This run uses the IHP SG13G2 PDK with a modified .lib file. The gates' delay, capacitance and power values were changed, so the results differ from those of the original IHP SG13G2. The other PDK files (.lef, .gds, wire RC) are unchanged.

**config.mk**
```make
export PLATFORM = ihp-sg13g2
export DESIGN_NAME = lpm_walker
export DESIGN_NICKNAME = d
export VERILOG_FILES = /design/src/rtl/lpm_walker.sv
export SDC_FILE = /design/constraint.sdc
export NUM_CORES = 1
export LEC_CHECK = 0
export ABC_CLOCK_PERIOD_IN_PS = 1500
export CORE_ASPECT_RATIO = 0.8
export CORE_MARGIN = 20
export CORE_UTILIZATION = 39
export CTS_BUF_LIST = sg13g2_buf_4 sg13g2_buf_8
export CTS_CLUSTER_SIZE = 8
export DETAILED_ROUTE_END_ITERATION = 10
export DONT_BUFFER_PORTS = 1
export GPL_TIMING_DRIVEN = 0
export LIB_FILES = /design/modified/sg13g2_stdcell_typ_1p20V_25C.lib
export PLACE_DENSITY_LB_ADDON = 0.2
export SLEW_MARGIN = 20
export SYNTH_ARGS = -nofsm -noshare
export SYNTH_HDL_FRONTEND = slang
export SYNTH_SLANG_ARGS = --single-unit
```
**constraint.sdc**
```tcl
create_clock -name CLK -period 1.5 [get_ports CLK]
set_clock_uncertainty 0.1 [all_clocks]
set_input_delay 0.075 -clock CLK [delete_from_list [all_inputs] [get_ports CLK]]
set_output_delay 0.075 -clock CLK [all_outputs]
set_load 0.03 [all_outputs]
```
**src/rtl/lpm_walker.sv**
```systemverilog
`default_nettype none
// ============================================================================
//  Module      : lpm_walker
//  Description : Trie-walk engine that sits in front of LpmMemory. It takes one
//                tagged longest-prefix-match lookup at a time, issues one
//                memory read per trie level, and follows child pointers until
//                it reaches a leaf or the last level. It then emits a tagged
//                {hit, result} record downstream.
//  Revision    : 1.0  initial release
// ============================================================================
module lpm_walker #(
  parameter int          TAG_W     = 16,
  parameter int          KEY_W     = 32,
  parameter int          STRIDE    = 8,
  parameter int          RES_W     = 16,
  parameter logic [31:0] ROOT_BASE = 32'h0000_0000
) (
  input  logic                     CLK,
  input  logic                     nRST,
  // lookup request side
  input  logic                     in_enq__ENA,
  input  logic [TAG_W+KEY_W-1:0]   in_enq__v,
  output logic                     in_enq__RDY,
  // memory read request / response
  output logic                     mem_req__ENA,
  output logic [31:0]              mem_req__v,
  input  logic                     mem_req__RDY,
  output logic                     mem_resAccept__ENA,
  input  logic                     mem_resAccept__RDY,
  input  logic [31:0]              mem_resValue,
  // result side
  output logic                     out_enq__ENA,
  output logic [TAG_W+RES_W:0]     out_enq__v,
  input  logic                     out_enq__RDY
);

  localparam int                LEVELS     = KEY_W / STRIDE;
  localparam int                LVL_W      = $clog2(LEVELS) + 1;
  localparam logic [LVL_W-1:0]  LAST_LEVEL = LVL_W'(LEVELS - 1);

  typedef enum logic [1:0] {
    IDLE  = 2'd0,
    ISSUE = 2'd1,
    WAIT  = 2'd2,
    EMIT  = 2'd3
  } state_t;

  state_t               state;
  state_t               state_nxt;

  logic [TAG_W-1:0]     tag;
  logic [KEY_W-1:0]     key;
  logic [31:0]          base;
  logic [LVL_W-1:0]     level;
  logic                 hit;
  logic [RES_W-1:0]     result;

  logic [31:0]          shift_amt;
  logic [KEY_W-1:0]     key_aligned;
  logic [STRIDE-1:0]    chunk;
  logic                 accept;
  logic                 res_fire;
  logic                 is_leaf;
  logic                 at_last;

  // The chunk for the current level is brought to the top of the key by a
  // shift, which avoids a variable-base part-select on the raw key.
  assign shift_amt   = 32'(level) * 32'(STRIDE);
  assign key_aligned = key << shift_amt;
  assign chunk       = key_aligned[KEY_W-1 -: STRIDE];

  // Child-slot address; the add wraps modulo 2^32 by construction.
  assign mem_req__v  = base + 32'(chunk);

  assign out_enq__v  = {tag, hit, result};

  assign accept      = (state == IDLE) && in_enq__ENA;
  assign res_fire    = (state == WAIT) && mem_resAccept__RDY;
  assign is_leaf     = mem_resValue[31];
  assign at_last     = (level == LAST_LEVEL);

  // State register.
  always_ff @(posedge CLK or negedge nRST) begin
    if (!nRST) begin
      state <= IDLE;
    end else begin
      state <= state_nxt;
    end
  end

  // Next-state and handshake outputs. ISSUE and WAIT are separate states, so
  // a read request and a response accept never coincide.
  always_comb begin
    state_nxt          = state;
    in_enq__RDY        = 1'b0;
    mem_req__ENA       = 1'b0;
    mem_resAccept__ENA = 1'b0;
    out_enq__ENA       = 1'b0;
    case (state)
      IDLE: begin
        in_enq__RDY = 1'b1;
        if (in_enq__ENA) begin
          state_nxt = ISSUE;
        end
      end
      ISSUE: begin
        mem_req__ENA = mem_req__RDY;
        if (mem_req__RDY) begin
          state_nxt = WAIT;
        end
      end
      WAIT: begin
        mem_resAccept__ENA = mem_resAccept__RDY;
        if (mem_resAccept__RDY) begin
          state_nxt = (is_leaf || at_last) ? EMIT : ISSUE;
        end
      end
      EMIT: begin
        out_enq__ENA = out_enq__RDY;
        if (out_enq__RDY) begin
          state_nxt = IDLE;
        end
      end
      default: begin
        state_nxt = IDLE;
      end
    endcase
  end

  // Lookup context: latch on accept, then descend or finish on each response.
  always_ff @(posedge CLK or negedge nRST) begin
    if (!nRST) begin
      tag    <= '0;
      key    <= '0;
      base   <= '0;
      level  <= '0;
      hit    <= 1'b0;
      result <= '0;
    end else if (accept) begin
      tag   <= in_enq__v[TAG_W+KEY_W-1:KEY_W];
      key   <= in_enq__v[KEY_W-1:0];
      base  <= ROOT_BASE;
      level <= '0;
    end else if (res_fire) begin
      if (is_leaf) begin
        hit    <= 1'b1;
        result <= mem_resValue[RES_W-1:0];
      end else if (at_last) begin
        hit    <= 1'b0;
        result <= '0;
      end else begin
        base  <= {1'b0, mem_resValue[30:0]};
        level <= level + LVL_W'(1);
      end
    end
  end

  // A lookup offered while a walk is in progress is dropped; flag it.
  in_enq_only_when_idle: assert property (
    @(posedge CLK) disable iff (!nRST) in_enq__ENA |-> (state == IDLE)
  );

endmodule
`default_nettype wire

```
**ihp-sg13g2_excerpts/config.mk**
```make
# From ihp-sg13g2/config.mk (excerpt)
# A value set with ?= is a default, which the design's own settings replace.
export DONT_USE_CELLS += \
sg13g2_lgcp_1 \
sg13g2_sighold \
sg13g2_slgcp_1 \
sg13g2_dfrbp_2
export IO_PLACER_V ?= Metal2
export IO_PLACER_H ?= Metal3
export CORE_MARGIN ?= 17.5
export PLACE_DENSITY ?= 0.65
export MIN_ROUTING_LAYER    ?= Metal2
export MAX_ROUTING_LAYER    ?= Metal5
```
**ihp-sg13g2_excerpts/tech.lef**
```lef
# From ihp-sg13g2/lef/sg13g2_tech.lef (excerpt)
LAYER Metal1
  TYPE ROUTING ;
  DIRECTION HORIZONTAL ;
  PITCH 0.42 ;
  WIDTH 0.16 ;
END Metal1
LAYER Metal2
  TYPE ROUTING ;
  DIRECTION VERTICAL ;
  PITCH 0.48 ;
  WIDTH 0.20 ;
END Metal2
LAYER Metal3
  TYPE ROUTING ;
  DIRECTION HORIZONTAL ;
  PITCH 0.42 ;
  WIDTH 0.20 ;
END Metal3
LAYER Metal4
  TYPE ROUTING ;
  DIRECTION VERTICAL ;
  PITCH 0.48 ;
  WIDTH 0.20 ;
END Metal4
LAYER Metal5
  TYPE ROUTING ;
  DIRECTION HORIZONTAL ;
  PITCH 0.42 ;
  WIDTH 0.20 ;
END Metal5
# From ihp-sg13g2/lef/sg13g2_stdcell.lef (excerpt)
SITE CoreSite
  CLASS CORE ;
  SIZE 0.48 BY 3.78 ;
END CoreSite
```
**ihp-sg13g2_excerpts/setRC.tcl**
```tcl
# From ihp-sg13g2/setRC.tcl (excerpt)
# kohm/um and pF/um, for estimates until the routed wires are extracted.
set_layer_rc -layer Metal2 -resistance 2.53519E-03 -capacitance 1.69121E-04
set_layer_rc -layer Metal3 -resistance 1.54329E-03 -capacitance 1.82832E-04
set_layer_rc -layer Metal4 -resistance 6.31424E-04 -capacitance 1.66454E-04
set_layer_rc -layer Metal5 -resistance 6.84051E-04 -capacitance 8.57431E-05
set_wire_rc -signal -resistance 2.07259E-03 -capacitance 1.73072E-04
set_wire_rc -clock -resistance 2.48603E-03 -capacitance 1.44812E-04
```
**ihp-sg13g2_excerpts/modified/cells.lib**
```liberty
/* modified .lib: these are not the original PDK's values */
/* An excerpt, not the whole library; the values are the modified ones that the flow read. Cells:
   for some kinds of gate, the type with the most total area after synthesis (run 1). It also covers
   part of the worst setup path after synthesis (run 1). Some of that path's arcs have their delay
   table, with only the index points near the path's slews and loads. Where several tables fit an
   arc's edges, the slowest sets its delay; tables that set no delay on this path are left out. The
   other tables are samples, cut to their first index points. Everything else is left out. */
/* /design/modified/sg13g2_stdcell_typ_1p20V_25C.lib (modified) */
library (sg13g2_stdcell_typ_1p20V_25C) {
  delay_model : table_lookup;
  capacitive_load_unit (1,pf);
  leakage_power_unit : "1pW";
  time_unit : "1ns";
  voltage_unit : "1V";
  nom_voltage : 1.2;
  power_lut_template (POWER_7x7ds1) {
    variable_1 : input_transition_time;
    variable_2 : total_output_net_capacitance;
  }
  lu_table_template (TIMING_DELAY_7x7ds1) {
    variable_1 : input_net_transition;
    variable_2 : total_output_net_capacitance;
  }
  power_lut_template (passive_POWER_7x1ds1) {
    variable_1 : input_transition_time;
  }
  cell (sg13g2_a21o_1) {
    area : 12.7008;
    pin (X) {
      direction : "output";
      function : "((A1*A2)+B1)";
      max_capacitance : 0.3;
      timing () {
        related_pin : "A2";
        timing_sense : positive_unate;
        timing_type : combinational;
        when : "!B1";
        cell_fall (TIMING_DELAY_7x7ds1) {
          index_1 ("0.0186, 0.0966, 0.174");
          index_2 ("0.001, 0.0234, 0.039");
          values ( \
            "0.0593263, 0.0973695, 0.118716", \
            "0.0777644, 0.116196, 0.137505", \
            "0.0905963, 0.12984, 0.151324" \
          );
        }
      }
    }
    pin (A1) {
      direction : "input";
      capacitance : 0.00339697;
    }
    pin (A2) {
      direction : "input";
      capacitance : 0.00350918;
    }
    pin (B1) {
      direction : "input";
      capacitance : 0.00328954;
    }
  }
  cell (sg13g2_a22oi_1) {
    area : 10.8486;
    cell_leakage_power : 62.4893;
    pin (Y) {
      direction : "output";
      function : "!((A1*A2)+(B1*B2))";
      max_capacitance : 0.3;
    }
    pin (A1) {
      direction : "input";
      capacitance : 0.00387951;
    }
    pin (A2) {
      direction : "input";
      capacitance : 0.00386961;
    }
    pin (B1) {
      direction : "input";
      capacitance : 0.00379734;
    }
    pin (B2) {
      direction : "input";
      capacitance : 0.00376924;
    }
  }
  cell (sg13g2_and3_1) {
    area : 12.7008;
    cell_leakage_power : 58.6648;
    pin (X) {
      direction : "output";
      function : "(A*B*C)";
      max_capacitance : 0.3;
      timing () {
        related_pin : "A";
        timing_sense : positive_unate;
        timing_type : combinational;
        cell_rise (TIMING_DELAY_7x7ds1) {
          index_1 ("0.0186, 0.0966, 0.174");
          index_2 ("0.001, 0.0234");
          values ( \
            "0.0575363, 0.105925", \
            "0.077888, 0.126604", \
            "0.0927034, 0.142401" \
          );
        }
      }
    }
    pin (A) {
      direction : "input";
      capacitance : 0.00309358;
    }
    pin (B) {
      direction : "input";
      capacitance : 0.00306758;
    }
    pin (C) {
      direction : "input";
      capacitance : 0.00307743;
    }
  }
  cell (sg13g2_buf_1) {
    area : 7.2576;
    cell_leakage_power : 51.849;
    pin (X) {
      direction : "output";
      function : "A";
      max_capacitance : 0.3;
    }
    pin (A) {
      direction : "input";
      capacitance : 0.00264817;
    }
  }
  cell (sg13g2_buf_4) {
    area : 14.5152;
    pin (X) {
      direction : "output";
      function : "A";
      max_capacitance : 1.2;
      timing () {
        related_pin : "A";
        timing_sense : positive_unate;
        timing_type : combinational;
        cell_fall (TIMING_DELAY_7x7ds1) {
          index_1 ("0.0186, 0.0966, 0.174");
          index_2 ("0.001, 0.0936, 0.156");
          values ( \
            "0.0430868, 0.0873857, 0.111821", \
            "0.0688931, 0.113888, 0.138431", \
            "0.0859222, 0.132356, 0.156878" \
          );
        }
      }
    }
    pin (A) {
      direction : "input";
      capacitance : 0.00433152;
    }
  }
  cell (sg13g2_dfrbpq_1) {
    area : 48.9888;
    cell_leakage_power : 290.994;
    pin (Q) {
      direction : "output";
      function : "IQ";
      max_capacitance : 0.3;
      timing () {
        related_pin : "CLK";
        timing_sense : non_unate;
        timing_type : rising_edge;
        cell_rise (TIMING_DELAY_7x7ds1) {
          index_1 ("0.0186, 0.0966");
          index_2 ("0.001, 0.0234, 0.039");
          values ( \
            "0.115671, 0.163951, 0.196005", \
            "0.143473, 0.192179, 0.224319" \
          );
        }
      }
    }
    pin (CLK) {
      direction : "input";
      capacitance : 0.00329592;
      internal_power () {
        rise_power (passive_POWER_7x1ds1) {
          index_1 ("0.0186, 0.0966, 0.174");
          values ( \
            "0.0110468, 0.0106605, 0.0106869" \
          );
        }
      }
    }
    pin (D) {
      direction : "input";
      capacitance : 0.00168935;
    }
    pin (RESET_B) {
      direction : "input";
      capacitance : 0.00605313;
    }
    ff (IQ,IQN) {
      clear : "RESET_B'";
      clocked_on : "CLK";
      next_state : "D";
    }
  }
  cell (sg13g2_inv_1) {
    area : 5.4432;
    cell_leakage_power : 43.4722;
    pin (Y) {
      direction : "output";
      function : "!(A)";
      max_capacitance : 0.3;
      timing () {
        related_pin : "A";
        timing_sense : negative_unate;
        timing_type : combinational;
        cell_rise (TIMING_DELAY_7x7ds1) {
          index_1 ("0.0186, 0.0966");
          index_2 ("0.001, 0.0234, 0.039");
          values ( \
            "0.0129558, 0.053485, 0.0807263", \
            "0.025095, 0.0802488, 0.108575" \
          );
        }
      }
    }
    pin (A) {
      direction : "input";
      capacitance : 0.00364166;
    }
  }
  cell (sg13g2_mux2_1) {
    area : 18.144;
    cell_leakage_power : 88.682;
    pin (X) {
      direction : "output";
      function : "(!S*A0)+(S*A1)";
      max_capacitance : 0.3;
      internal_power () {
        related_pin : "S";
        rise_power (POWER_7x7ds1) {
          index_1 ("0.0186, 0.0966");
          index_2 ("0.001, 0.0234");
          values ( \
            "0.00653527, 0.00680931", \
            "0.00646951, 0.00672965" \
          );
        }
      }
    }
    pin (A0) {
      direction : "input";
      capacitance : 0.00255811;
    }
    pin (A1) {
      direction : "input";
      capacitance : 0.00265384;
    }
    pin (S) {
      direction : "input";
      capacitance : 0.00464629;
    }
  }
  cell (sg13g2_mux4_1) {
    area : 38.1024;
    pin (X) {
      direction : "output";
      function : "(A0*(!S0*!S1))+(A1*(S0*!S1))+(A2*(!S0*S1))+(A3*(S0*S1))";
      max_capacitance : 0.3;
      timing () {
        related_pin : "S0";
        timing_sense : negative_unate;
        timing_type : combinational;
        when : "(A2 * !A3 * S1)";
        cell_fall (TIMING_DELAY_7x7ds1) {
          index_1 ("0.0186, 0.0966");
          index_2 ("0.001, 0.0234");
          values ( \
            "0.146126, 0.206834", \
            "0.175821, 0.236423" \
          );
        }
      }
    }
    pin (A0) {
      direction : "input";
      capacitance : 0.00255981;
    }
    pin (A1) {
      direction : "input";
      capacitance : 0.00253896;
    }
    pin (A2) {
      direction : "input";
      capacitance : 0.00255857;
    }
    pin (A3) {
      direction : "input";
      capacitance : 0.00261539;
    }
    pin (S0) {
      direction : "input";
      capacitance : 0.00758888;
    }
    pin (S1) {
      direction : "input";
      capacitance : 0.00461661;
    }
  }
  cell (sg13g2_nand3_1) {
    area : 9.072;
    cell_leakage_power : 58.4138;
    pin (Y) {
      direction : "output";
      function : "!(A*B*C)";
      max_capacitance : 0.3;
      timing () {
        related_pin : "A";
        timing_sense : negative_unate;
        timing_type : combinational;
        cell_rise (TIMING_DELAY_7x7ds1) {
          index_1 ("0.0186, 0.0966");
          index_2 ("0.001, 0.0234");
          values ( \
            "0.0243377, 0.0849178", \
            "0.0468295, 0.12575" \
          );
        }
      }
    }
    pin (A) {
      direction : "input";
      capacitance : 0.0037437;
    }
    pin (B) {
      direction : "input";
      capacitance : 0.00391234;
    }
    pin (C) {
      direction : "input";
      capacitance : 0.00387292;
    }
  }
  cell (sg13g2_nor4_2) {
    area : 21.7728;
    cell_leakage_power : 79.814;
    pin (Y) {
      direction : "output";
      function : "!(A+B+C+D)";
      max_capacitance : 0.6;
      timing () {
        related_pin : "B";
        timing_sense : negative_unate;
        timing_type : combinational;
        cell_rise (TIMING_DELAY_7x7ds1) {
          index_1 ("0.0186, 0.0966");
          index_2 ("0.001, 0.0468");
          values ( \
            "0.101082, 0.362149", \
            "0.125183, 0.387513" \
          );
        }
      }
    }
    pin (A) {
      direction : "input";
      capacitance : 0.0051254;
    }
    pin (B) {
      direction : "input";
      capacitance : 0.00508827;
    }
    pin (C) {
      direction : "input";
      capacitance : 0.00504813;
    }
    pin (D) {
      direction : "input";
      capacitance : 0.00492523;
    }
  }
  cell (sg13g2_o21ai_1) {
    area : 9.072;
    cell_leakage_power : 48.1232;
    pin (Y) {
      direction : "output";
      function : "!((A1+A2)*B1)";
      max_capacitance : 0.3;
      timing () {
        related_pin : "A1";
        timing_sense : negative_unate;
        timing_type : combinational;
        cell_rise (TIMING_DELAY_7x7ds1) {
          index_1 ("0.0186, 0.0966, 0.174");
          index_2 ("0.001, 0.0234");
          values ( \
            "0.0407733, 0.136412", \
            "0.0581625, 0.15618", \
            "0.0694692, 0.173097" \
          );
        }
      }
      internal_power () {
        related_pin : "B1";
        rise_power (POWER_7x7ds1) {
          index_1 ("0.0186, 0.0966, 0.174");
          index_2 ("0.001, 0.0234, 0.039");
          values ( \
            "0.0012083, 0.00157471, 0.00156927", \
            "0.00109887, 0.00140631, 0.00143412", \
            "0.00120466, 0.00130311, 0.00140039" \
          );
        }
      }
    }
    pin (A1) {
      direction : "input";
      capacitance : 0.00337155;
    }
    pin (A2) {
      direction : "input";
      capacitance : 0.0033406;
    }
    pin (B1) {
      direction : "input";
      capacitance : 0.00320963;
    }
  }
  cell (sg13g2_or2_1) {
    area : 9.072;
    cell_leakage_power : 49.4048;
    pin (X) {
      direction : "output";
      function : "(A+B)";
      max_capacitance : 0.3;
      timing () {
        related_pin : "A";
        timing_sense : positive_unate;
        timing_type : combinational;
        cell_rise (TIMING_DELAY_7x7ds1) {
          index_1 ("0.0186, 0.0966");
          index_2 ("0.001, 0.0234, 0.039");
          values ( \
            "0.035511, 0.0770748, 0.104438", \
            "0.0589242, 0.100818, 0.128214" \
          );
        }
      }
    }
    pin (A) {
      direction : "input";
      capacitance : 0.00244406;
    }
    pin (B) {
      direction : "input";
      capacitance : 0.00227415;
    }
  }
  cell (sg13g2_xnor2_1) {
    area : 14.5152;
    cell_leakage_power : 130.494;
    pin (Y) {
      direction : "output";
      function : "!(A^B)";
      max_capacitance : 0.3;
    }
    pin (A) {
      direction : "input";
      capacitance : 0.00505961;
    }
    pin (B) {
      direction : "input";
      capacitance : 0.00457948;
    }
  }
  cell (sg13g2_xor2_1) {
    area : 14.5152;
    pin (X) {
      direction : "output";
      function : "(A^B)";
      max_capacitance : 0.3;
      timing () {
        related_pin : "B";
        timing_sense : positive_unate;
        timing_type : combinational;
        when : "!A";
        cell_rise (TIMING_DELAY_7x7ds1) {
          index_1 ("0.0186, 0.0966, 0.174, 0.3294");
          index_2 ("0.001, 0.0234, 0.039, 0.0648");
          values ( \
            "0.0449153, 0.122008, 0.17533, 0.264211", \
            "0.0637056, 0.142102, 0.195875, 0.284981", \
            "0.0764808, 0.154922, 0.20869, 0.297788", \
            "0.0953424, 0.173977, 0.227872, 0.316843" \
          );
        }
      }
    }
    pin (A) {
      direction : "input";
      capacitance : 0.00517074;
    }
    pin (B) {
      direction : "input";
      capacitance : 0.00462205;
    }
  }
}
```
The following results are with the modified .lib, not the original.
# Yosys cells after proc, flatten, opt, wreduce, memory -nomap -nowiden
# Index checks and enable logic that the tools add are counted.
# word_totals
ff_bits,102
input_bits,86
output_inout_bits,69
elab_cells,52
# op_classes
addsub,2
n_eq_ne,10
n_shift,1
mux,22
bitwise_logic,1
n_reduce_logical,9
# ops
cell,count
32-bit 2-to-1 mux,4
32-bit by 8-bit adder with 32-bit output,1
16-bit 2-to-1 mux,2
32-bit by 6-bit << shifter with 32-bit output,1
3-bit 2-to-1 mux,4
2-bit 2-to-1 mux,5
"2-bit != test, second input constant",5
2-bit case mux with 4 select lines,1
1-bit 2-to-1 mux,6
3-bit AND reduction,2
"2-bit equality test, second input constant",2
4-bit AND reduction,1
2-bit nonzero test,2
"3-bit by 1-bit adder with 3-bit output, second input constant",1
"3-bit by 2-bit equality test with 1-bit output, second input constant",1
"2-bit by 1-bit equality test with 1-bit output, second input constant",1
1-bit logical AND,2
2-bit logical NOT,1
"2-bit by 1-bit != test with 1-bit output, second input constant",1
1-bit logical OR,1
1-bit NOT,1

# Depth between registers and ports, before layout
# Gate-level depths: netlist (run 1).
# logic_depth
word_depth,5
mapped_depth,11
ltp_nobuf,8

# Least setup slack after synthesis (run 1)
# No wires, ideal clock.
# synth_timing
path_kind,register to output
startpoint,register level[0]
endpoint,output mem_req__v[30]
arrival_time_ns,1.253
t_required_ns,1.325
setup_slack_ns,0.072
stages_incl_launch_ff,11
path_buffers,2
cell_sequence,dfrbpq_1 mux4_1 buf_4 a21o_1 nor4_2 a221oi_1 nor4_2 a221oi_1 buf_4 nor4_2 xor2_1
# synth_between
elab_chain_len,2
# synth_lines
item,line_no,source
start: declaration,54,logic [LVL_W-1:0] level;
start signal: assignment,153,level <= level + LVL_W'(1);
32-bit by 6-bit << shifter with 32-bit output,69,assign key_aligned = key << shift_amt;
32-bit by 8-bit adder with 32-bit output,73,assign mem_req__v = base + 32'(chunk);
end: declaration,26,"output logic [31:0] mem_req__v,"
# Every way passes these cells.

# Final worst setup path (run 1)
# layout_timing
startpoint,register level[0]
endpoint,output mem_req__v[26]
# The elaborated chain is that of the path after synthesis.

# Cells and area after synthesis (run 1), for the excerpt's cell types
# synth_cells_by_type
cell,count,area_um2
dfrbpq_1,101,4947.9
mux2_1,51,925.3
o21ai_1,51,462.7
nand3_1,43,390.1
inv_1,66,359.3
xnor2_1,19,275.8
mux4_1,7,266.7
xor2_1,18,261.3
a22oi_1,19,206.1
buf_1,28,203.2
nor4_2,8,174.2
and3_1,10,127.0
a21o_1,4,50.8
or2_1,5,45.4
buf_4,3,43.5
other types (17),92,869.1
all cells,525,9608.3

# Slew, load and delay along the worst setup path after synthesis (run 1)
# No wires, ideal clock.
# synth_path_start
path_kind,register to output
launch_clk_at_ns,0.0000
# synth_arcs
cell,pins,edges,input_slew_ns,fanout,load_cap_pF,cell_delay_ns,t_out_ns
dfrbpq_1,CLK->Q,rise->rise,0.0000,3,0.0283,0.1672,0.1672
mux4_1,S0->X,rise->fall,0.0908,1,0.0042,0.1821,0.3494
buf_4,A->X,fall->fall,0.0316,8,0.0271,0.0599,0.4093
a21o_1,A2->X,fall->fall,0.0247,4,0.0158,0.0859,0.4952
nor4_2,B->Y,fall->rise,0.0383,1,0.0037,0.1224,0.6176
a221oi_1,C1->Y,rise->fall,0.0907,4,0.0136,0.0521,0.6697
nor4_2,C->Y,fall->rise,0.0738,2,0.0073,0.1392,0.8090
a221oi_1,A1->Y,rise->fall,0.1208,2,0.0072,0.0740,0.8830
buf_4,A->X,fall->fall,0.0609,10,0.0431,0.0774,0.9604
nor4_2,B->Y,fall->rise,0.0331,1,0.0047,0.1267,1.0870
xor2_1,B->X,rise->rise,0.1006,1,0.0300,0.1655,1.2526
# synth_capture
arrival_time_ns,1.2526
t_required_ns,1.3250
setup_slack_ns,0.0724

The following results are with the modified .lib, not the original.
==> out/metrics.yaml, run 1 <==
ios: 155
synthTopCellsByCount: "dfrbpq_1, inv_1, mux2_1, o21ai_1, nand3_1"
finalSetupTns_ns: -5.06
diodes: 0
worstSetupPathType: "flop to output pin"
grt_max_degree: 48
taps: 0
avgViaCountPerCell: 6.19
cts-htree-levels: 4
core-area_mm2: 0.0238
holdWs_ns: 0.0541
ys_seq_elements: 101
drc: 0
cellPowerDensity_mw_per_mm2: 871
antenna_found_initial: 0
whs_endpoint: "base[30]"
portBuffers: 0
outcome: "finished with violations"
cts_made_buffers: 17
power_frac_seq_pct: 57.5
netlist_area_mm2: 0.00961
p_int_mw: 6.89
cts.sinks: 101
multi_input_area_mm2: 0.00409
synth-seq-area-share_pct: 51.5
tightest_slew_ns: 0.265
dpl.hpwl_um: 17000
drt-total-wl_um: 24300
area_growth_pct: 28.9
power.share.clock_pct: 11.8
grt_usage_pct: 8.10
report.final.setup_viol: 26
synthCells: 525
path_max_fanout: 8
drt_pass1_iterations: 4
p_sw_share_pct: 36.2
finalHoldViolCount: 0
p_leak_nw: 507
fin_nets: 799
ff2ff_setup_slack_ns: 0.11
final_area_mm2: 0.0124
die_w_um: 215
cts_buffer_depth: 2
avgRoutedWirePerCell_um: 33.6
synth_top_flop_cell: "dfrbpq_1"
cts_root_buffer: "buf_8"
period_needed_ns: 1.77
fin_crit_sh_pct: 118
grt_pass1_vias: 4679
place_congestion: 0.533
drt.antenna.violating_nets: 0
cp-start-kind: "flop"
vdd_drop_max_v: 0.00954
hp-start: "in_enq__ENA"
cts_tree: "built"
yosysTopAreaCell: "dfrbpq_1"
initial_core_util_pct: 40.3
regArea_mm2: 0.00495
critPathRequiredTime_ns: 1.32
yosysMostFrequentCell: "dfrbpq_1"
p_comb_share_pct: 30.7
yosys_warnings: 1
hp-class: "primary input to flop"
clk_pin_slew_ns: 0.03
die_area_mm2: 0.0389
synth_area_per_cell_um2: 18.3
synth_nets: 611
cp-end-kind: "output pin"
max_slew_margin_pct: 89.4
fill_cells: 1292
clock_latency_ns: 0.16
place_area_mm2: 0.00980
yosys-top-cells-area: "dfrbpq_1, mux2_1, o21ai_1"
reg2regPathDepth: 13
p_switching_mw: 3.90
hold_path_depth: 4
final_layout_size_suffix_gt1_share_pct: 11.4
overflow: 0
r2r_end: "base[13]"
max_cap_viol_count: 0
fmax_mhz: 564
worstPathArrival_ns: 1.60
via_count: 4466
drt_iter0_drc: 249
synth_top_area_share_pct: 51.5
drv_slew: 0
finalWorstSetupSlack_ns: -0.272
violations: "max-fanout violations, negative setup slack"
die_y_um: 180
ys_types: 32
grt_pass1_wl_um: 35100
row_count: 36
r2r_start: "level[0]"
drv_fanout: 1
rsz0062_at_grt: "true"
==> critical path, cell delays in order (launching register included) <==
cell,delay [ns]
dfrbpq_2,0.14
buf_8,0.05
buf_16,0.05
buf_4,0.06
mux2_1,0.11
nand2b_1,0.09
nand4_1,0.10
and3_1,0.08
buf_8,0.06
nor4_2,0.16
a221oi_1,0.09
buf_4,0.07
buf_8,0.05
nor4_2,0.14
xor2_1,0.19
==> kinds of logic after synthesis <==
logic type | Yosys count | synth area share [%]
compound gates | 84 | 8.60
xor+xnor | 37 | 5.59
buf+inv | 103 | 7.02
flops | 101 | 51.5
mux | 58 | 12.4
simple gates | 142 | 14.9
==> through the flow <==
stage	setup slack (ns)	utilization (%)	instances	total power [mW]
final	-0.272	52.0	722	10.8
after global routing	-0.346	52.0	722	11.4
after CTS	-0.302	50.6	688	10.7
after detailed placement	-0.471	41.1	551	9.10
after global placement	-0.0996	40.3	525	8.94
after floorplan	0.0724	-	525	8.23
==> final cells by class <==
| type | instances | area share, % |
|---|---|---|
| plain buffers | 37 | 2.86 |
| clock buffers | 17 | 3.24 |
| clock inverters | 11 | 0.483 |
| inverters | 66 | 2.90 |
| multi-input cells | 321 | 33.0 |
| flip-flops and latches | 101 | 40.0 |
| repair buffers | 169 | 17.5 |
==> routing by layer <==
layer | routed length (µm) | GRT usage [%]
Metal5 | 0 | 0
Metal4 | 368 | 0
Metal3 | 11000 | 13.7
Metal2 | 12900 | 19.1
==> placed cells by master, fill, tap and decap left out, types with 13 or more instances in the layout <==
cell	count
xnor2_1	19
o21ai_1	51
buf_1	91
a22oi_1	19
buf_2	14
buf_8	26
xor2_1	18
nor2_2	14
mux2_1	51
nand3_1	43
nand2_1	13
inv_1	77
dlygate4sd3_1	88
dfrbpq_1	99
==> power by group through the flow <==
stage	logic, mW	registers, mW	clock network [mW]
floorplan	2.22	6.00	0
global placement	2.73	6.21	0
detailed placement	2.87	6.23	0
CTS	3.16	6.23	1.31
global route	3.64	6.33	1.41
finish	3.31	6.20	1.28
==> what timing repair did <==
item | CTS | global route
gates resized for setup | 38 | 18
pin swaps | 33 | 29
setup endpoints to repair | 80 | 60
setup buffers | 21 | 16
hold endpoints to repair | 144 | 0
hold buffers | 88 | 0
==> how the worst max path moves through the flow <==
stage          startpoint              to  slack (ns)  cells after the start
2_1_floorplan    level[0]  mem_req__v[30]        0.07                     10
3_3_place_gp     level[0]  mem_req__v[30]        -0.1                     10
3_5_place_dp     level[0]  mem_req__v[30]       -0.47                     12
4_1_cts          level[0]  mem_req__v[27]       -0.30                     13
5_1_grt          level[0]  mem_req__v[25]       -0.35                     15
6_report         level[0]  mem_req__v[26]       -0.27                     14
==> sequential cells by signal, summed over array words and instances, names as in the netlist <==
register,flops
base,31
hit,1
key,32
level,3
result,16
state,2
tag,16
Power figures use the tool's default switching activity.
==> run 2, diff against run 1 <==
CORE_UTILIZATION = 50   (was 39)
The following results are with the modified .lib, not the original.
==> out/metrics.yaml, run 2 (synthesis gave the netlist of run 1 again) <==
final_layout_size_suffix_gt1_share_pct: 9.44  # -1.9 points
cts_tree: "built"
portBuffers: 0  # unchanged
hp-class: "primary input to flop"
cpMaxStageDelayCell: "mux4_1"
cts-htree-levels: 4  # unchanged
grt_pass1_wl_um: 33200  # -5.4%
die_y_um: 164  # -9.1%
diodes: 0  # unchanged
period_needed_ns: 1.83  # +0.0604 ns
fin_crit_sh_pct: 122  # +4.0 points
cp-end-kind: "output pin"
taps: 0  # unchanged
cts_buffer_depth: 2  # unchanged
drv_fanout: 1  # unchanged
max_slew_margin_pct: 90.1  # +0.72 points
dpl.hpwl_um: 15800  # -7.1%
worstSetupPathType: "flop to output pin"
drt_iter0_drc: 202  # -19%
finalHoldViolCount: 0  # unchanged
grt_pass1_vias: 4533  # -3.1%
drv_slew: 0  # unchanged
crit_chain: "buf_8 > buf_16 > mux4_1 > buf_8 > buf_8 > xnor2_1 > nor4_2 > nor3_2 > nor4_2 > a221oi_1 > buf_4 > buf_16 > buf_1 > nor4_2 > xor2_1"
drt.antenna.violating_nets: 0  # unchanged
core-area_mm2: 0.0187  # -22%
reg.largest.list: "key x32, base x31"
grt_max_degree: 58  # +21%
worstPathArrival_ns: 1.66  # +0.06 ns
critPathRequiredTime_ns: 1.32  # about the same
clk_pin_slew_ns: 0.03  # about the same
crit_family: "simple AND/OR/NAND/NOR gates"
largest_reg_flops: 32  # unchanged
startpoint: "level[0]"
p_leak_nw: 307  # -39%
hp-start: "in_enq__ENA"
largest-register: "key"
wl_metal2_um: 11600  # -9.8%
finalSetupTns_ns: -6.38  # -1.32 ns
tightest_slew_ns: 0.247  # -0.0182 ns
place_area_mm2: 0.00981  # +0.15%
layout_common_cells: "dfrbpq_1, buf_1, dlygate4sd3_1, inv_1"
cellPowerDensity_mw_per_mm2: 875  # +0.47%
place_congestion: 0.566  # +6.3%
slowest_delay_ns: 0.19  # about the same
row_count: 32  # -11%
violations: "max-fanout violations, negative setup slack"
overflow: 0  # unchanged
avgViaCountPerCell: 6.16  # -0.49%
final_area_mm2: 0.0123  # -0.41%
initial_core_util_pct: 51.4  # +11 points
report.final.setup_viol: 27  # +3.8%
finalWorstSetupSlack_ns: -0.333  # -0.0604 ns
cts_made_buffers: 17  # unchanged
holdWs_ns: 0.0760  # +0.0218 ns
vdd_drop_max_v: 0.0164  # +71%
fin_nets: 797  # -0.25%
path_max_fanout: 7  # -1
wl_metal4_um: 459  # +25%
r2r_start: "state[0]"
die_area_mm2: 0.0320  # -18%
cts_root_buffer: "buf_8"
ios: 155  # unchanged
drt_pass1_iterations: 4  # unchanged
ff2ff_setup_slack_ns: 0.11  # about the same
antenna_found_initial: 0  # unchanged
drc: 0  # unchanged
area_growth_pct: 28.4
die_w_um: 195  # -9.5%
cts.sinks: 101  # unchanged
layout_commonest_cell: "dfrbpq_1"
fmax_mhz: 546  # -3.3%
rsz0062_at_grt: "true"
drt-total-wl_um: 22800  # -6.2%
cp-start-kind: "flop"
avgRoutedWirePerCell_um: 31.6  # -6.0%
via_count: 4432  # -0.76%
cp_num_buf_inv: 7  # +1
max_cap_viol_count: 0  # unchanged
grt_usage_pct: 9.21  # +1.1 points
routed-wl-metal3_um: 10700  # -3.1%
clock_latency_ns: 0.16  # about the same
outcome: "finished with violations"
## run 2: changes by cell type in the layout (fill, tap and decap cells not counted), sizes merged
cell	delta
buf	-1
dlygate4sd3	-1
## run 2: worst paths after layout
path / end / cells past startpoint
setup / recovery: mem_req__v[26] / 15
max in group asynchronous: key[4] / 4
hold / removal: base[30] / 4
hold reg to reg: hit / 1
min in group asynchronous: base[26] / 2
setup reg to reg: key[15] / 9
## run 2: timing repair
action,CTS,global route
setup buffers,28,15
pin swaps,22,32
resized for setup,31,14
hold buffers,87,0
hold endpoints to repair,154,0
setup endpoints to repair,62,83
## run 2: layout make-up
class	instances	area (µm²)
plain buffers	36	336
multi-input cells	321	4060
flip-flops and latches	101	4950
clock buffers	17	401
repair buffers	168	2170
fillers	817	6360
inverters	66	365
clock inverters	11	59.9
## run 2: worst reg2reg max path: cells and delay by family, from the launching register on
kind / cells / stage delay (ns)
DFF: 1 / 0.12
and+or+nand+nor: 2 / 0.19
muxes: 1 / 0.16
buffers and inverters: 6 / 0.72
## run 2: metrics by stage
| step | total power [mW] | utilization, % | instances | setup slack [ns] |
|---|---|---|---|---|
| after floorplan | 8.23 | - | 525 | 0.0724 |
| after global placement | 8.87 | 51.4 | 525 | -0.0953 |
| after detailed placement | 9.06 | 52.5 | 553 | -0.481 |
| after CTS | 10.7 | 64.5 | 690 | -0.316 |
| after global routing | 11.3 | 66.0 | 720 | -0.426 |
| final | 10.8 | 66.0 | 720 | -0.333 |
## run 2: power by group
part | switching, mW | internal, mW
clock | 0.790 | 0.500
sequential | 0.938 | 5.25
combinational | 2.19 | 1.13
total | 3.91 | 6.88
## run 2: layer usage
| metal | global-route usage [%] | share of wire, % | vias to the layer above |
|---|---|---|---|
| Metal5 | 0 | 0 | - |
| Metal4 | 0 | 2.0 | 0 |
| Metal3 | 14.8 | 47 | 87 |
| Metal2 | 23.2 | 51 | 2079 |
| Metal1 | - | - | 2266 |
==> run 3, diff against run 2 <==
RECOVER_POWER = 25   (was default)
SETUP_SLACK_MARGIN = 0.4   (was default)
The following results are with the modified .lib, not the original.
==> out/metrics.yaml, run 3 (synthesis gave the netlist of run 1 again) <==
vdd_drop_max_v: 0.00929  # -43%
ff2ff_setup_slack_ns: 0.39  # +0.28 ns
drt_iter0_drc: 209  # +3.5%
dp_slack_ns: -0.424  # +0.0575 ns
largest-register: "key"
wl_metal4_um: 689  # +50%
row_count: 32  # unchanged
via_count: 4616  # +4.2%
overflow: 0  # unchanged
regArea_mm2: 0.00495  # about the same
worstPathArrival_ns: 1.58  # -0.08 ns
core-area_mm2: 0.0187  # unchanged
area_growth_pct: 34.6
diodes: 0  # unchanged
layout_commonest_cell: "dfrbpq_1"
portBuffers: 0  # unchanged
drt.antenna.violating_nets: 0  # unchanged
die_y_um: 164  # unchanged
cellPowerDensity_mw_per_mm2: 852  # -2.7%
cts_buffer_depth: 2  # unchanged
clk_pin_slew_ns: 0.02  # about the same
final_layout_size_suffix_gt1_share_pct: 16.1  # +6.7 points
report.final.setup_viol: 26  # -3.7%
avgViaCountPerCell: 6.25  # +1.5%
avgRoutedWirePerCell_um: 32.6  # +3.0%
grt_usage_pct: 9.76  # +0.55 points
reg.largest.list: "key x32, base x31"
violations: "max-fanout violations, negative setup slack"
cts.sinks: 101  # unchanged
finalWorstSetupSlack_ns: -0.253  # +0.0799 ns
drt_pass1_iterations: 4  # unchanged
p_leak_nw: 288  # -6.0%
fin_crit_sh_pct: 117  # -5.3 points
fin_nets: 816  # +2.4%
outcome: "finished with violations"
initial_core_util_pct: 51.4  # unchanged
clock_latency_ns: 0.16  # about the same
finalHoldViolCount: 0  # unchanged
grt_max_degree: 59  # +1.7%
die_w_um: 195  # unchanged
grt_pass1_wl_um: 34700  # +4.4%
cts_tree: "built"
layout_common_cells: "dfrbpq_1, dlygate4sd3_1, buf_1, inv_1"
fmax_mhz: 570  # +4.6%
cp-end-kind: "output pin"
cp-start-kind: "flop"
max_cap_viol_count: 0  # unchanged
wl_metal2_um: 12300  # +6.1%
critPathRequiredTime_ns: 1.32  # about the same
drt-total-wl_um: 24100  # +5.7%
worstSetupPathType: "flop to output pin"
ios: 155  # unchanged
fill_cells: 781  # -4.4%
cts_root_buffer: "buf_8"
cts_made_buffers: 17  # unchanged
largest_reg_flops: 32  # unchanged
drc: 0  # unchanged
taps: 0  # unchanged
dpl.hpwl_um: 16000  # +1.6%
drv_slew: 0  # unchanged
multi_input_area_mm2: 0.00412  # +1.5%
path_max_fanout: 8  # +1
holdWs_ns: 0.0611  # -0.0148 ns
finalSetupTns_ns: -4.86  # +1.52 ns
rsz0062_at_grt: "true"
routed-wl-metal3_um: 11000  # +3.1%
antenna_found_initial: 0  # unchanged
hp-class: "primary input to flop"
cts-htree-levels: 4  # unchanged
max_slew_margin_pct: 89.5  # -0.66 points
drv_fanout: 1  # unchanged
grt_pass1_vias: 4655  # +2.7%
period_needed_ns: 1.75  # -0.0799 ns
place_congestion: 0.565  # -0.26%
tightest_slew_ns: 0.264  # +0.0166 ns
die_area_mm2: 0.0320  # unchanged
==> run 3: cell count changes in the layout (fill, tap and decap cells not counted), moves of 3 or more <==
cell,previous run,this run
buf_1,94,78
buf_8,24,37
buf_2,10,21
nor2_1,16,7
nor2_2,5,14
buf_4,4,12
nand2_1,14,10
nand2_2,0,4
buf_16,2,5
==> run 3: where the power goes <==
group	switching [mW]	internal [mW]	total, mW
Combinational	2.25	1.26	3.51
Sequential	0.972	5.26	6.23
Clock	0.775	0.499	1.27
==> run 3: per-stage QoR <==
| step | total power, mW | std cells | area, µm² | util, % |
|---|---|---|---|---|
| finish | 11.0 | 739 | 12900 | 69.2 |
| global route | 11.5 | 739 | 12900 | 69.2 |
| CTS | 10.8 | 698 | 12300 | 65.8 |
| detailed placement | 9.08 | 553 | 9850 | 52.7 |
| global placement | 8.89 | 525 | 9650 | 51.6 |
| floorplan | 8.23 | 525 | 9650 | - |
==> run 3: final timing paths <==
kind	end	depth (start not counted)	startpoint
worst min register to register	base[28]	2	base[28]
worst max-delay path	mem_req__v[26]	13	level[0]
min in group asynchronous	base[9]	2	nRST
worst min-delay path	level[1]	6	mem_resValue[31]
max in group asynchronous	result[8]	5	nRST
worst max register to register	state[1]	10	level[0]
==> run 3: area by class of cell <==
cell class | instances | area share (%)
plain buffers | 37 | 3.66
clock buffers | 17 | 3.10
clock inverters | 11 | 0.463
inverters | 66 | 2.78
multi-input cells | 321 | 31.8
flip-flops and latches | 101 | 38.3
repair buffers | 186 | 19.9
==> run 3: worst max-delay path, stage by stage, from the launching register on <==
cell	delay [ns]
dfrbpq_2	0.15
buf_8	0.05
buf_16	0.05
mux4_1	0.19
buf_8	0.06
xnor2_1	0.06
nor4_2	0.13
nor3_2	0.06
nor4_2	0.14
a221oi_1	0.10
buf_4	0.07
buf_16	0.05
nor4_2	0.13
xor2_1	0.17
==> run 3: layer usage <==
layer / vias up / global-route usage (%) / share of wire [%]
Metal5: - / 0 / 0.17
Metal4: 3 / 0 / 2.9
Metal3: 129 / 15.8 / 46
Metal2: 2178 / 24.4 / 51
Metal1: 2306 / - / -
==> run 3: timing repair <==
| action | 4_1_cts | 5_1_grt |
|---|---|---|
| hold buffers | 87 | 0 |
| pin swaps | 37 | 29 |
| cloned | 0 | 0 |
| resized for setup | 79 | 46 |
| setup buffers | 30 | 25 |
| endpoints found under the setup margin | 130 | 106 |
| hold endpoints to repair | 155 | 0 |
